$ cat config.mk
export PLATFORM = asap7
export DESIGN_NAME = exibe_soma_7seg_flat
export DESIGN_NICKNAME = d
export VERILOG_FILES = /design/src/rtl/exibe_soma_7seg_if.sv /design/src/rtl/exibe_soma_7seg.sv /design/src/flat_wrapper.sv
export SDC_FILE = /design/constraint.sdc
export NUM_CORES = 1
export LEC_CHECK = 0
export BUFFER_PORTS_ARGS = -buffer_cell BUFx3_ASAP7_75t_R
export CAP_MARGIN = 30
export CORE_ASPECT_RATIO = 1.25
export CORE_MARGIN = 0.5
export CORE_UTILIZATION = 53
export CORNER = BC
export DETAILED_ROUTE_END_ITERATION = 10
export GPL_TIMING_DRIVEN = 0
export PLACE_DENSITY_LB_ADDON = 0.12
export SLEW_MARGIN = 20
export SYNTH_ARGS = -nofsm -noshare
export SYNTH_HDL_FRONTEND = slang
export SYNTH_SLANG_ARGS = --single-unit
$ cat constraint.sdc
# times in ps, capacitances in fF
create_clock -name clk -period 190 [get_ports clk]
set_clock_uncertainty 20 [all_clocks]
set_input_delay 19 -clock clk [delete_from_list [all_inputs] [get_ports clk]]
set_output_delay 19 -clock clk [all_outputs]
set_load 5 [all_outputs]
$ cat src/rtl/exibe_soma_7seg_if.sv
// Signal bundle between the adder-side driver and the sum display stage.
interface exibe_soma_7seg_if;
  logic [3:0] soma;
  logic       cout;
  logic       carrega;
  logic       ocupado;
  logic       pronto;
  logic [3:0] bcd_dez;
  logic [3:0] bcd_uni;
  logic [6:0] seg;
  logic [1:0] an;

  modport master (
    output soma, cout, carrega,
    input  ocupado, pronto, bcd_dez, bcd_uni, seg, an
  );

  modport slave (
    input  soma, cout, carrega,
    output ocupado, pronto, bcd_dez, bcd_uni, seg, an
  );
endinterface

$ cat src/rtl/exibe_soma_7seg.sv
// Captures the 5-bit adder result, converts it to two BCD digits with a
// serial shift-add-3 engine and multiplexes them onto a 2-digit
// common-anode 7-segment display.
//
// state    | meaning
// ---------+----------------------------------------------------------
// OCIOSO   | idle, waiting for carrega; BCD outputs hold last result
// CONVERTE | one shift-add-3 step per clock, 5 steps, then back idle
module exibe_soma_7seg #(
  parameter int REFRESH_CYCLES = 1000
) (
  input logic               clk,
  input logic               rst_n,
  exibe_soma_7seg_if.slave  bus
);

  localparam int CNT_W = $clog2(REFRESH_CYCLES);
  localparam logic [CNT_W-1:0] CNT_MAX = CNT_W'(REFRESH_CYCLES - 1);

  typedef enum logic {OCIOSO, CONVERTE} estado_t;

  estado_t     estado, prox_estado;
  logic [4:0]  v;
  logic [7:0]  scratch;
  logic [2:0]  passo;
  logic        pronto_r;
  logic [3:0]  dez_r, uni_r;
  logic        carregar, ultimo;
  logic [7:0]  ajustado;
  logic [12:0] deslocado;
  logic [CNT_W-1:0] cnt;
  logic        sel;

  function automatic logic [6:0] decodifica(input logic [3:0] d);
    case (d)
      4'd0:    decodifica = 7'b1000000;
      4'd1:    decodifica = 7'b1111001;
      4'd2:    decodifica = 7'b0100100;
      4'd3:    decodifica = 7'b0110000;
      4'd4:    decodifica = 7'b0011001;
      4'd5:    decodifica = 7'b0010010;
      4'd6:    decodifica = 7'b0000010;
      4'd7:    decodifica = 7'b1111000;
      4'd8:    decodifica = 7'b0000000;
      4'd9:    decodifica = 7'b0010000;
      default: decodifica = 7'b1111111;
    endcase
  endfunction

  // One double-dabble step: add 3 to any nibble >= 5, then shift left.
  always_comb begin
    ajustado = scratch;
    if (scratch[3:0] >= 4'd5) ajustado[3:0] = scratch[3:0] + 4'd3;
    if (scratch[7:4] >= 4'd5) ajustado[7:4] = scratch[7:4] + 4'd3;
    deslocado = {ajustado, v} << 1;
  end

  // State register.
  always_ff @(posedge clk or negedge rst_n) begin
    if (!rst_n) estado <= OCIOSO;
    else        estado <= prox_estado;
  end

  // Next-state and step control.
  always_comb begin
    prox_estado = estado;
    carregar    = 1'b0;
    ultimo      = 1'b0;
    case (estado)
      OCIOSO: begin
        if (bus.carrega) begin
          carregar    = 1'b1;
          prox_estado = CONVERTE;
        end
      end
      CONVERTE: begin
        if (passo == 3'd4) begin
          ultimo      = 1'b1;
          prox_estado = OCIOSO;
        end
      end
      default: prox_estado = OCIOSO;
    endcase
  end

  // Conversion datapath; results are only published on the final step.
  always_ff @(posedge clk or negedge rst_n) begin
    if (!rst_n) begin
      v        <= '0;
      scratch  <= '0;
      passo    <= '0;
      pronto_r <= 1'b0;
      dez_r    <= '0;
      uni_r    <= '0;
    end else begin
      pronto_r <= ultimo;
      if (carregar) begin
        v       <= {bus.cout, bus.soma};
        scratch <= '0;
        passo   <= '0;
      end else if (estado == CONVERTE) begin
        v       <= deslocado[4:0];
        scratch <= deslocado[12:5];
        passo   <= passo + 3'd1;
      end
      if (ultimo) begin
        dez_r <= deslocado[12:9];
        uni_r <= deslocado[8:5];
      end
    end
  end

  // Free-running refresh counter; digit select flips on every wrap.
  always_ff @(posedge clk or negedge rst_n) begin
    if (!rst_n) begin
      cnt <= '0;
      sel <= 1'b0;
    end else if (cnt == CNT_MAX) begin
      cnt <= '0;
      sel <= ~sel;
    end else begin
      cnt <= cnt + CNT_W'(1);
    end
  end

  // Display drive; tens digit is blanked when it is zero.
  always_comb begin
    bus.an  = 2'b10;
    bus.seg = decodifica(uni_r);
    if (sel) begin
      bus.an  = 2'b01;
      bus.seg = (dez_r == 4'd0) ? 7'b1111111 : decodifica(dez_r);
    end
  end

  assign bus.ocupado = (estado == CONVERTE);
  assign bus.pronto  = pronto_r;
  assign bus.bcd_dez = dez_r;
  assign bus.bcd_uni = uni_r;

endmodule

$ cat src/flat_wrapper.sv
// flat-port wrapper written by rule: the top's interface ports become plain ports
module exibe_soma_7seg_flat 
#(
  parameter int REFRESH_CYCLES = 1000
)
  (clk, rst_n, bus_soma, bus_cout, bus_carrega, bus_ocupado, bus_pronto, bus_bcd_dez, bus_bcd_uni, bus_seg, bus_an);
  exibe_soma_7seg_if bus_i ();
  input logic clk;
  input logic rst_n;
  input wire logic [$bits(bus_i.soma)-1:0] bus_soma;
  input wire logic [$bits(bus_i.cout)-1:0] bus_cout;
  input wire logic [$bits(bus_i.carrega)-1:0] bus_carrega;
  output wire logic [$bits(bus_i.ocupado)-1:0] bus_ocupado;
  output wire logic [$bits(bus_i.pronto)-1:0] bus_pronto;
  output wire logic [$bits(bus_i.bcd_dez)-1:0] bus_bcd_dez;
  output wire logic [$bits(bus_i.bcd_uni)-1:0] bus_bcd_uni;
  output wire logic [$bits(bus_i.seg)-1:0] bus_seg;
  output wire logic [$bits(bus_i.an)-1:0] bus_an;
  assign bus_i.soma = bus_soma;
  assign bus_i.cout = bus_cout;
  assign bus_i.carrega = bus_carrega;
  assign bus_ocupado = bus_i.ocupado;
  assign bus_pronto = bus_i.pronto;
  assign bus_bcd_dez = bus_i.bcd_dez;
  assign bus_bcd_uni = bus_i.bcd_uni;
  assign bus_seg = bus_i.seg;
  assign bus_an = bus_i.an;
  exibe_soma_7seg #(.REFRESH_CYCLES(REFRESH_CYCLES)) u_core (.clk(clk), .rst_n(rst_n), .bus(bus_i));
endmodule
==> results summary, run 1 <==
The run finished, with violations left. The final reports fail on negative setup slack. Leaving out fill and tap cells, the most frequent cells in the layout are 47 x BUFx3, 37 x DFFASRHQNx1, 37 x TIEHIx1. The peak fanout along the critical path is 6.

The floorplan step set the die height to 9.66 µm. The routed via count is about 2400. The residual overflow from global routing is 0. After detailed routing, the average wire length per cell comes to 1.37 µm. The final routed DRC violation total is 0.

After synthesis, flip-flops and latches occupy between 40% and 50% of the total area. The placeable core area came out at 57.4 µm². The number of max-cap violations is 0.

The leakage component of the power is roughly 23 nW. The most common library cell in the layout ignoring fill and taps is BUFx3. The overall power of the completed layout came out at 1.92 mW. The first global-routing pass estimated 908 µm of wire. The power density of the placed cells came out at ~46000 nW/µm². For this run, the number of Yosys warnings is 1. The part of the power in combinational logic is around 64%. The final-report setup violation count came out at 7. Adding up every negative setup slack in the final design gives -215 ps.

The mean instance size in the synthesized netlist came out at 0.139 µm². The maximum level of the CTS H-tree came out at 2. The clock sink count is 37. The clock insertion delay at the later pin of the skew report is 39 ps. The critical path is of the reg2out type. The data arrival time of the worst path came out at roughly 190 ps. The total CTS buffers is 5.

The worst-case vdd ir drop came out at 8030 µV. The starting density of the core is about 55%. Setup repair after global routing could not meet its margin everywhere. Relative to the synthesized area, the layout overhead comes to 32.0%. The number of global-route vias before repair came to 2210. The time the final worst path needs with I/O delays and setup is 229 ps. The die footprint is 76.6 µm².

The power share of the sequential group came out at 24.9%. The floorplan has 31 rows. The post-synthesis cell count came out at about 230. The clock-pin slew on the worst setup and hold paths came out at approximately 25 ps. The nature of the critical path startpoint is a register. The worst setup path is captured at an output port. The total routing resource utilization after global routing is under 10%.

The critical path data required time is 151 ps. No sink is reached through more buffers than the 2 on the longest clock path. The number of hold violations in the final report came out at 0.

The net switching power is approximately 800 µW. The number of search-and-repair iterations in the first detailed-routing pass is 3. The number of I/O pins is 27. The remaining number of nets flagged by the antenna check after routing is 0. The number of nets in the final layout is 341. The min-delay analysis places its worst path in the category in2async.

The synthesized netlist contains 31 unique library cells. The clock tree root buffer cell is BUFx2. The share of layout cells above drive strength 1 is 40.4%. The via-per-instance ratio came out at roughly 6.0. The summed instance area of the synthesized netlist is between 30 and 40 µm².

The aggregate routed wire length is 544 µm. The horizontal die dimension is approximately 8 µm. After layout, the worst path uses 120% of the clock period. The net switching fraction of the power came out at between 40% and 50%. The flip-flop and latch count after synthesis came out at 37. The last weighted congestion value of the routability-driven placer came out at 0.559. The worst setup margin is -38.7 ps. The achievable frequency came out at around 4400 MHz. The total half-perimeter wirelength after legalization and detailed placement is roughly 380 µm. The total inserted antenna cells is 0. TritonCTS built the clock tree.

The worst pin sits at a relative slew slack of ~63%. The count of final max-slew check failures is 0. The number of violations reported at the end of detailed-routing iteration 0 is 17. At the placement stage, the worst setup path has a slack of -8.66 ps. For the pin with the worst max-slew slack, the measured transition is around 120 ps. The clock share of power came out at 11.1%. The internal power of the cells came out at between 1 and 1.5 mW. Entering global routing, the biggest net connects 38 pins. The count of input and output buffers came out at 25.
==> layer usage <==
layer	vias up	wire, µm	global-route usage [%]
M4	10	40	1.83
M7	-	0	0
M2	1298	182	19.1
M3	106	310	22.0
M1	951	-	-
M5	0	10	2.74
M6	0	0	0
==> stage by stage <==
step           cells  instance area [µm²]  util (%)  hold slack [ps]
6_report         396                 42.0      73.2            0.113
3_3_place_gp     352                 37.4      65.2             12.7
4_1_cts          387                 41.0      71.5             1.05
2_1_floorplan    265                 33.4         -            -17.9
3_5_place_dp     352                 37.4      65.2             11.8
5_1_grt          396                 42.0      73.2             1.22
==> cells in the mapped netlist <==
cell type / instances / area [µm²]
OR4x2: 2 / 0.233
BUFx6f: 2 / 0.292
AO221x1: 1 / 0.146
XOR2x2: 2 / 0.321
OR5x1: 1 / 0.117
OAI22x1: 4 / 0.583
NAND3x1: 2 / 0.321
BUFx3: 1 / 0.0875
AND3x2: 1 / 0.102
OR3x2: 1 / 0.102
XNOR2x2: 3 / 0.481
AO32x1: 1 / 0.117
INVx1: 23 / 1.01
OR3x1: 5 / 0.437
AO21x1: 24 / 2.10
OR3x4: 2 / 0.262
NOR2x1: 5 / 0.437
OA21x2: 10 / 1.02
AND3x1: 14 / 1.22
BUFx2: 12 / 0.875
DFFASRHQNx1: 37 / 14.0
OR4x1: 5 / 0.510
OR2x2: 6 / 0.525
AO22x1: 1 / 0.131
OA211x2: 10 / 1.17
OAI21x1: 6 / 0.700
AND2x2: 9 / 0.787
NAND2x1: 25 / 2.19
AND4x1: 2 / 0.204
AOI21x1: 11 / 1.28
TIEHIx1: 1 / 0.0437
==> worst max-delay path: stages, from the launching register on <==
cell         delay (ps)
DFFASRHQNx1          46
BUFx6f               19
OR2x2                18
AO21x1               15
OA211x2              27
AOI21x1               8
BUFx3                17
==> layout make-up <==
type / instances / area (µm²)
repair buffers: 61 / 5.22
flip-flops and latches: 37 / 14.0
well taps: 62 / 1.81
tie cells: 37 / 1.62
clock buffers: 8 / 0.948
plain buffers: 15 / 1.66
inverters: 23 / 1.09
fillers: 316 / 15.4
multi-input cells: 153 / 15.6
==> cell families after synthesis <==
logic type	Yosys count	synth area share (%)
simple gates	80	23.4
compound gates	68	22.8
buf+inv	38	7.10
flops	37	44.1
xor+xnor	5	2.52
other cells	1	0.137
==> what timing repair did <==
action                                  CTS  global route
pin swaps                                 4             9
endpoints found under the setup margin   17            15
hold endpoints to repair                 43             0
cloned                                    1             1
gates resized for setup                  18             6
setup buffers                            12             8
hold buffers                             14             0
==> power by group through the flow <==
| stage | sequential (mW) | combinational [mW] | clock, mW |
|---|---|---|---|
| after CTS | 0.475 | 1.20 | 0.213 |
| after global routing | 0.483 | 1.27 | 0.221 |
| after global placement | 0.490 | 1.08 | 0 |
| final | 0.477 | 1.23 | 0.212 |
| after detailed placement | 0.492 | 1.09 | 0 |
| after floorplan | 0.481 | 0.892 | 0 |
==> registers in the layout, summed over array words and instances (netlist names), 3 cells and up <==
| name | count |
|---|---|
| u_core.scratch | 8 |
| u_core.bus.bcd_uni | 4 |
| u_core.v | 5 |
| u_core.bus.bcd_dez | 4 |
| u_core.passo | 3 |
| u_core.cnt | 10 |
==> path summary, 6_finish.rpt <==
check / startpoint / to / slack, ps / cells past startpoint
hold / removal: rst_n / u_core.cnt[1]$_DFF_PN0_ / 0.1 / 3
max in group asynchronous: rst_n / u_core.bus.bcd_dez[2]$_DFFE_PN0P_ / 123 / 3
hold reg to reg: u_core.v[0]$_DFFE_PN0P_ / u_core.v[1]$_DFFE_PN0P_ / 18 / 1
setup reg to reg: u_core.cnt[1]$_DFF_PN0_ / u_core.cnt[8]$_DFF_PN0_ / 0.2 / 5
min in group clk: bus_carrega / u_core.v[1]$_DFFE_PN0P_ / 1 / 4
setup / recovery: u_core.bus.bcd_dez[1]$_DFFE_PN0P_ / bus_seg[6] / -39 / 6
Note: power is estimated with default switching activity, not from simulation.
==> inputs of run 2 (changes only) <==
--- a/config.mk
+++ b/config.mk
@@ -7,11 +7,11 @@
 export LEC_CHECK = 0
 export BUFFER_PORTS_ARGS = -buffer_cell BUFx3_ASAP7_75t_R
 export CAP_MARGIN = 30
-export CORE_ASPECT_RATIO = 1.25
-export CORE_MARGIN = 0.5
+export CORE_ASPECT_RATIO = 2
 export CORE_UTILIZATION = 53
 export CORNER = BC
 export DETAILED_ROUTE_END_ITERATION = 10
+export GPL_ROUTABILITY_DRIVEN = 0
 export GPL_TIMING_DRIVEN = 0
 export PLACE_DENSITY_LB_ADDON = 0.12
 export SLEW_MARGIN = 20
==> results summary, run 2 (same netlist as run 1, synthesis figures left out) <==
The power density of the placed cells came out at ~44000 nW/µm². The checks that failed: negative setup slack. The total inserted antenna cells came out at 0. The net switching fraction of the power came out at a little over two fifths. Once the floorplan was initialized, standard cells occupied 54.6% of the core. The worst-case clock buffer depth came out at 2. Setup repair after global routing could not meet its margin everywhere.

The sum of M4 wire segment lengths after detailed routing came out at ~58 µm. Entering global routing, the biggest net connects 38 pins. The actual slew at the worst max-slew pin came out at between 100 and 150 ps. The achievable frequency came out at 4330 MHz. The die footprint is 96.9 µm². The total CTS buffers came out at 5. The horizontal die dimension came out at approximately 7.5 µm. The placeable core area is just under 60 µm². The final cell count without fillers came out at 423. In the layout the commonest cells are 45 x BUFx3, 37 x DFFASRHQNx1, 37 x TIEHIx1.

Following the worst setup path forward leads to its endpoint at bus_seg[1]. Max-cap violations in this run came to 0. The setup slack of the worst register-to-register path is roughly 3.7 ps. Ranked by flip-flop count, first place goes to u_core.cnt.

The final routed DRC violation total is 0. TritonCTS built the clock tree. The count of final max-slew check failures came out at 0. The total half-perimeter wirelength after legalization and detailed placement came out at 424 µm.

The number of nets in the final layout is between 300 and 400. The total routing resource utilization after global routing came out at 7.98%. Counting cells, the worst reg-to-reg path comes to 3. The most critical setup path has its startpoint at u_core.bus.bcd_dez[3]$_DFFE_PN0P_. The routed via count came out at between 2000 and 2500. The worst setup path is captured at an output port. The nature of the critical path startpoint is a register. The library cell used most frequently in the layout, excluding fill and tap cells, is BUFx3.

The via-per-instance ratio came out at 5.91. The start point of the worst min-delay path is bus_carrega. The post-route cell area came out at 43.4 µm². The number of violations reported at the end of detailed-routing iteration 0 is 55. The power share of the sequential group came out at 25.0%. The flow ran to the end, but the final reports show violations.

The total placed cells including tap cells came out at 370. The worst setup margin came out at -40.8 ps. The largest registers in the layout are u_core.cnt (10), u_core.scratch (8), u_core.v (5). The critical path data required time is ~150 ps. Wire segments on M3 add up to 353 µm in the final route. The clock-pin slew on the worst setup and hold paths came out at roughly 17 ps. After detailed routing, the wire length on M2 is between 200 and 250 µm.

The share of layout cells above drive strength 1 came out at ~43%. The post-route worst hold slack came out at 6.10 ps. The worst-case vdd ir drop came out at about 21000 µV. The placed instance area came out at 37.9 µm².

The time the final worst path needs with I/O delays and setup came out at 231 ps. The count of input and output buffers came out at 25. The register with the most flip-flops in the layout has 10 of them. The critical register-to-register path endpoint is u_core.sel$_DFFE_PN0P_. The data arrival time of the worst path is 192 ps.

The residual overflow from global routing came out at 0. The final-report setup violation count is 8. The part of the power in combinational logic came out at roughly 64%. The area growth from synthesis to final layout came out at 36.5%. The number of global-route vias before repair is ~2300. The number of hold violations in the final report is 0.

Measured along the y axis, the die boundary spans around 13 µm. In this run the core area contains 40 standard-cell rows. Dividing the detail-routed wire length by the instance count gives 1.48 µm. The clock share of power is 10.6%. The aggregate routed wire length came out at 628 µm. The analysis attributes to net switching a power of slightly above 800 µW. The maximum level of the CTS H-tree came out at 2. The clock tree root buffer cell is BUFx4.

The internal power of the cells is about 1.1 mW. Clock latency on the worst-skew pair, taken at its later pin, is a little over 40 ps. The max-slew headroom at the worst pin is roughly 64%.

The wire length of the first global-routing pass came out at between 1 and 1.5 mm. The class of the most critical hold timing path is in2reg. The remaining number of nets flagged by the antenna check after routing came out at 0.

The first detailed-routing pass took 3 iterations. The peak fanout along the critical path came out at 5. The leakage component of the power came out at 24.6 nW. The critical path in this run is classified as reg2out. The post-placement worst setup slack is -8.17 ps. The start of the worst register-to-register path is u_core.cnt[0]$_DFF_PN0_. Of the available clock period, the critical path in the final layout requires 121%. The number of I/O pins is 27. The clock sink count is 37.
run 2: timing repair:
item,in CTS,in global routing
setup endpoints to repair,17,17
setup buffers,14,9
hold buffers,22,0
endpoints found under the hold margin,43,0
cloned,0,1
pin swaps,6,6
resized for setup,25,8
run 2: final cells by class:
cell class                 count  area (µm²)
buffer                        14        1.63
clock buffer                   6       0.744
clock inverter                 2       0.146
fill                         301        14.9
inverter                      23        1.12
multi-input combinational    153        15.7
sequential                    37        14.0
tap                           80        2.33
tie                           37        1.62
timing repair buffer          71        6.11
run 2: worst max-delay path, cell delays in order (launching register included):
cell and delay (ps):
DFFASRHQNx1 55, INVx1 20, OA211x2 25, OR3x1 21
OA21x2 14, BUFx6f 14
run 2: how the worst min path moves through the flow:
stage / end / slack [ps] / cells after the start
after CTS: u_core.scratch[3]$_DFFE_PN0P_ / 6 / 5
after detailed placement: u_core.cnt[2]$_DFF_PN0_ / 12 / 1
after global routing: u_core.scratch[3]$_DFFE_PN0P_ / 6 / 5
final: u_core.scratch[3]$_DFFE_PN0P_ / 6 / 5
after global placement: u_core.cnt[2]$_DFF_PN0_ / 12 / 1
after floorplan: u_core.bus.bcd_dez[0]$_DFFE_PN0P_ / -18 / 0
run 2: power groups by stage:
stage	Sequential [mW]	Clock (mW)	Combinational, mW
after global routing	0.488	0.215	1.28
after floorplan	0.481	0	0.892
final	0.483	0.205	1.24
after global placement	0.492	0	1.09
after CTS	0.480	0.207	1.21
after detailed placement	0.494	0	1.10
run 2: routing by layer:
| metal | vias up | share of wire (%) | GRT usage [%] |
|---|---|---|---|
| M3 | 172 | 56 | 18.1 |
| M6 | 0 | 0 | 0 |
| M7 | - | 0 | 0 |
| M2 | 1342 | 32 | 16.5 |
| M1 | 969 | - | - |
| M4 | 16 | 9.2 | 1.79 |
| M5 | 0 | 2.2 | 2.16 |
run 2: metrics by stage:
stage               total power, mW  utilization (%)  setup TNS [ps]
global placement               1.58             65.1           -23.8
detailed placement             1.59             65.1           -32.9
floorplan                      1.37                -           -3.34
finish                         1.93             74.5            -248
global route                   1.99             74.5            -286
CTS                            1.90             72.8            -231
==> inputs of run 3 (changes only) <==
--- a/config.mk
+++ b/config.mk
@@ -8,8 +8,9 @@
 export BUFFER_PORTS_ARGS = -buffer_cell BUFx3_ASAP7_75t_R
 export CAP_MARGIN = 30
 export CORE_ASPECT_RATIO = 2
-export CORE_UTILIZATION = 53
+export CORE_UTILIZATION = 60
 export CORNER = BC
+export CTS_BUF_LIST = BUFx8_ASAP7_75t_R
 export DETAILED_ROUTE_END_ITERATION = 10
 export GPL_ROUTABILITY_DRIVEN = 0
 export GPL_TIMING_DRIVEN = 0
@@ -18,3 +19,4 @@
 export SYNTH_ARGS = -nofsm -noshare
 export SYNTH_HDL_FRONTEND = slang
 export SYNTH_SLANG_ARGS = --single-unit
+export TNS_END_PERCENT = 5
==> constraint.sdc (replaced) <==
# times in ps, capacitances in fF
create_clock -name clk -period 291 [get_ports clk]
set_clock_uncertainty 20 [all_clocks]
set_input_delay 29.1 -clock clk [delete_from_list [all_inputs] [get_ports clk]]
set_output_delay 29.1 -clock clk [all_outputs]
set_load 5 [all_outputs]
==> results summary, run 3 (same netlist as run 1, synthesis figures left out) <==
The starting density of the core came out at between 60% and 70%. The peak fanout along the critical path came out at 10. The number of violations reported at the end of detailed-routing iteration 0 came out at 39. The post-route cell area is 39.5 µm². The number of global-route vias before repair was 2209.

The fraction of M4 tracks used by global routing came out at 2.74%. The routed via count is 2259. The type of the setup path with the least slack is reg2out. The actual slew at the worst max-slew pin came out at 119 ps. The placed instance area came out at about 38 µm². The final-report setup violation count came out at 0. Timing would allow up to 4080 MHz. The number of hold violations in the final report was 0. The number of rows in the core area came out at 37. The number of max-cap violations is 0.

Of the cells placed in the final design, the portion with a size suffix greater than 1 is 33.1%. The number of gates resized after cts came out at 0. Setup repair after global routing left no endpoint under its margin. During placement, the flow inserted port buffers numbering 25. In the final layout, the registers with the most flip-flops are u_core.cnt (10), u_core.scratch (8), u_core.v (5). Pin placement for this block handled 27 I/O pins. The number of nets in the final layout is between 300 and 400. TritonCTS created 5 clock buffers. The final period utilization is between 80% and 90%. The first detailed-routing pass ran for 4 iterations. The global routing stage identified its most utilized layer as M3.

The die covers 87.9 µm². The critical path data required time is around 240 ps. For the worst setup path, the data arrival time is roughly 200 ps.

The largest register by flop count is u_core.cnt. The horizontal die dimension came out at roughly 7.2 µm. The M3 track utilization from global routing came out at between 20 and 25%. The largest individual stage delay along the critical path comes from the cell DFFASRHQNx1. The total routing resource utilization after global routing came out at under 10%. The global-route track usage on M2 is approximately an eighth. The remaining number of nets flagged by the antenna check after routing came out at 0. The run finished with clean final reports. The max-slew headroom at the worst pin is 62.7%. The height of the chip came out at 12.3 µm. The aggregate negative setup slack came out at 0 ps. The total half-perimeter wirelength after legalization and detailed placement is approximately 420 µm. TritonCTS built the clock tree. STA classifies the critical path endpoint as an output port. The time the final worst path needs with I/O delays and setup is around 250 ps.

Dividing the detail-routed wire length by the instance count gives ~1.5 µm. The power density of the placed cells came out at between 30000 and 40000 nW/µm². The critical path's largest stage delay came out at ~42 ps.

The aggregate routed wire length came out at between 500 and 600 µm. The maximum level of the CTS H-tree came out at 2. Walking the worst path, the cells encountered are BUFx2 > INVx1 > NOR2x1 > AO32x1 > BUFx3. The via-per-instance ratio came out at approximately 6.0. The clock tree root buffer cell is BUFx8. The pin count of the biggest net entering global routing is 38. STA classifies the critical path startpoint as a register. The class of the most critical hold timing path is in2reg.

Clock tree synthesis found a total of 37 sinks. The worst-case vdd ir drop came out at between 10000 and 15000 µV. The final routed DRC violation total is 0. In the layout the commonest cells are 37 x DFFASRHQNx1, 37 x TIEHIx1, 26 x BUFx3. The count of final max-slew check failures is 0. The register with the most flip-flops in the layout has 10 of them. The worst-case clock buffer depth is 2. The clock insertion delay at the later pin of the skew report is approximately 36 ps. The total inserted antenna cells came out at 0. The first global-routing pass estimated roughly 930 µm of wire. The post-route core utilization is around 78%. The area growth from synthesis to final layout is 24.2%. The leakage component of the power came out at 20.2 nW. The placeable core area came out at roughly 51 µm². The clock-pin slew on the worst setup and hold paths is about 11 ps.

The total overflow left after global routing is 0.
==> run 3: cell count changes in the layout (fill, tap and decap cells not counted), sizes merged <==
cell and delta:
BUF -37, INV -1
==> run 3: path summary, 6_finish.rpt <==
path                                          from                                end  slack (ps)  depth (start not counted)
min                                       bus_cout            u_core.v[4]$_DFFE_PN0P_           4                          3
max reg2reg                u_core.cnt[0]$_DFF_PN0_            u_core.cnt[8]$_DFF_PN0_          82                          5
min in group asynchronous                    rst_n            u_core.cnt[3]$_DFF_PN0_          14                          3
min reg2reg                u_core.v[1]$_DFFE_PN0P_            u_core.v[2]$_DFFE_PN0P_          20                          1
max in group asynchronous                    rst_n  u_core.bus.bcd_dez[1]$_DFFE_PN0P_         211                          3
max                         u_core.sel$_DFFE_PN0P_                         bus_seg[2]          46                          5
==> run 3: stage by stage <==
stage	total power, mW	std cells	setup slack [ps]	hold slack, ps
floorplan	0.897	265	80.3	-7.80
global placement	1.03	364	86.7	19.2
detailed placement	1.04	364	85.8	19.4
CTS	1.21	379	46.0	3.13
global route	1.25	379	39.7	3.39
finish	1.21	379	46.0	3.91
==> run 3: where the power goes <==
part	internal (mW)	switching, mW	total, mW
sequential	0.255	0.0634	0.319
clock	0.109	0.0649	0.174
combinational	0.338	0.380	0.717
==> run 3: cell type report <==
type	instances	area (µm²)
Buffer	15	1.25
Clock buffer	7	1.22
Clock inverter	1	0.0583
Fill cell	260	11.2
Inverter	23	1.01
Multi-Input combinational cell	153	15.5
Sequential cell	37	14.0
Tap cell	74	2.16
Tie cell	37	1.62
Timing Repair Buffer	32	2.70
==> run 3: worst max-delay path: cells and delay by family, from the launching register on <==
family	cells	cell delay, ps
compound gates	1	25
simple gates	1	16
flops	1	42
buf+inv	3	75
==> run 3: metal layers <==
metal	wire length, µm	part of all wire (%)	vias to the layer above
M2	164	29	1249
M5	14	2.5	0
M6	0	0	0
M4	43	7.7	19
M1	-	-	893
M7	0	0	-
M3	335	60	98
==> run 3: timing repair <==
action,in CTS,in global routing
setup buffers,0,0
hold endpoints to repair,42,0
hold buffers,7,0
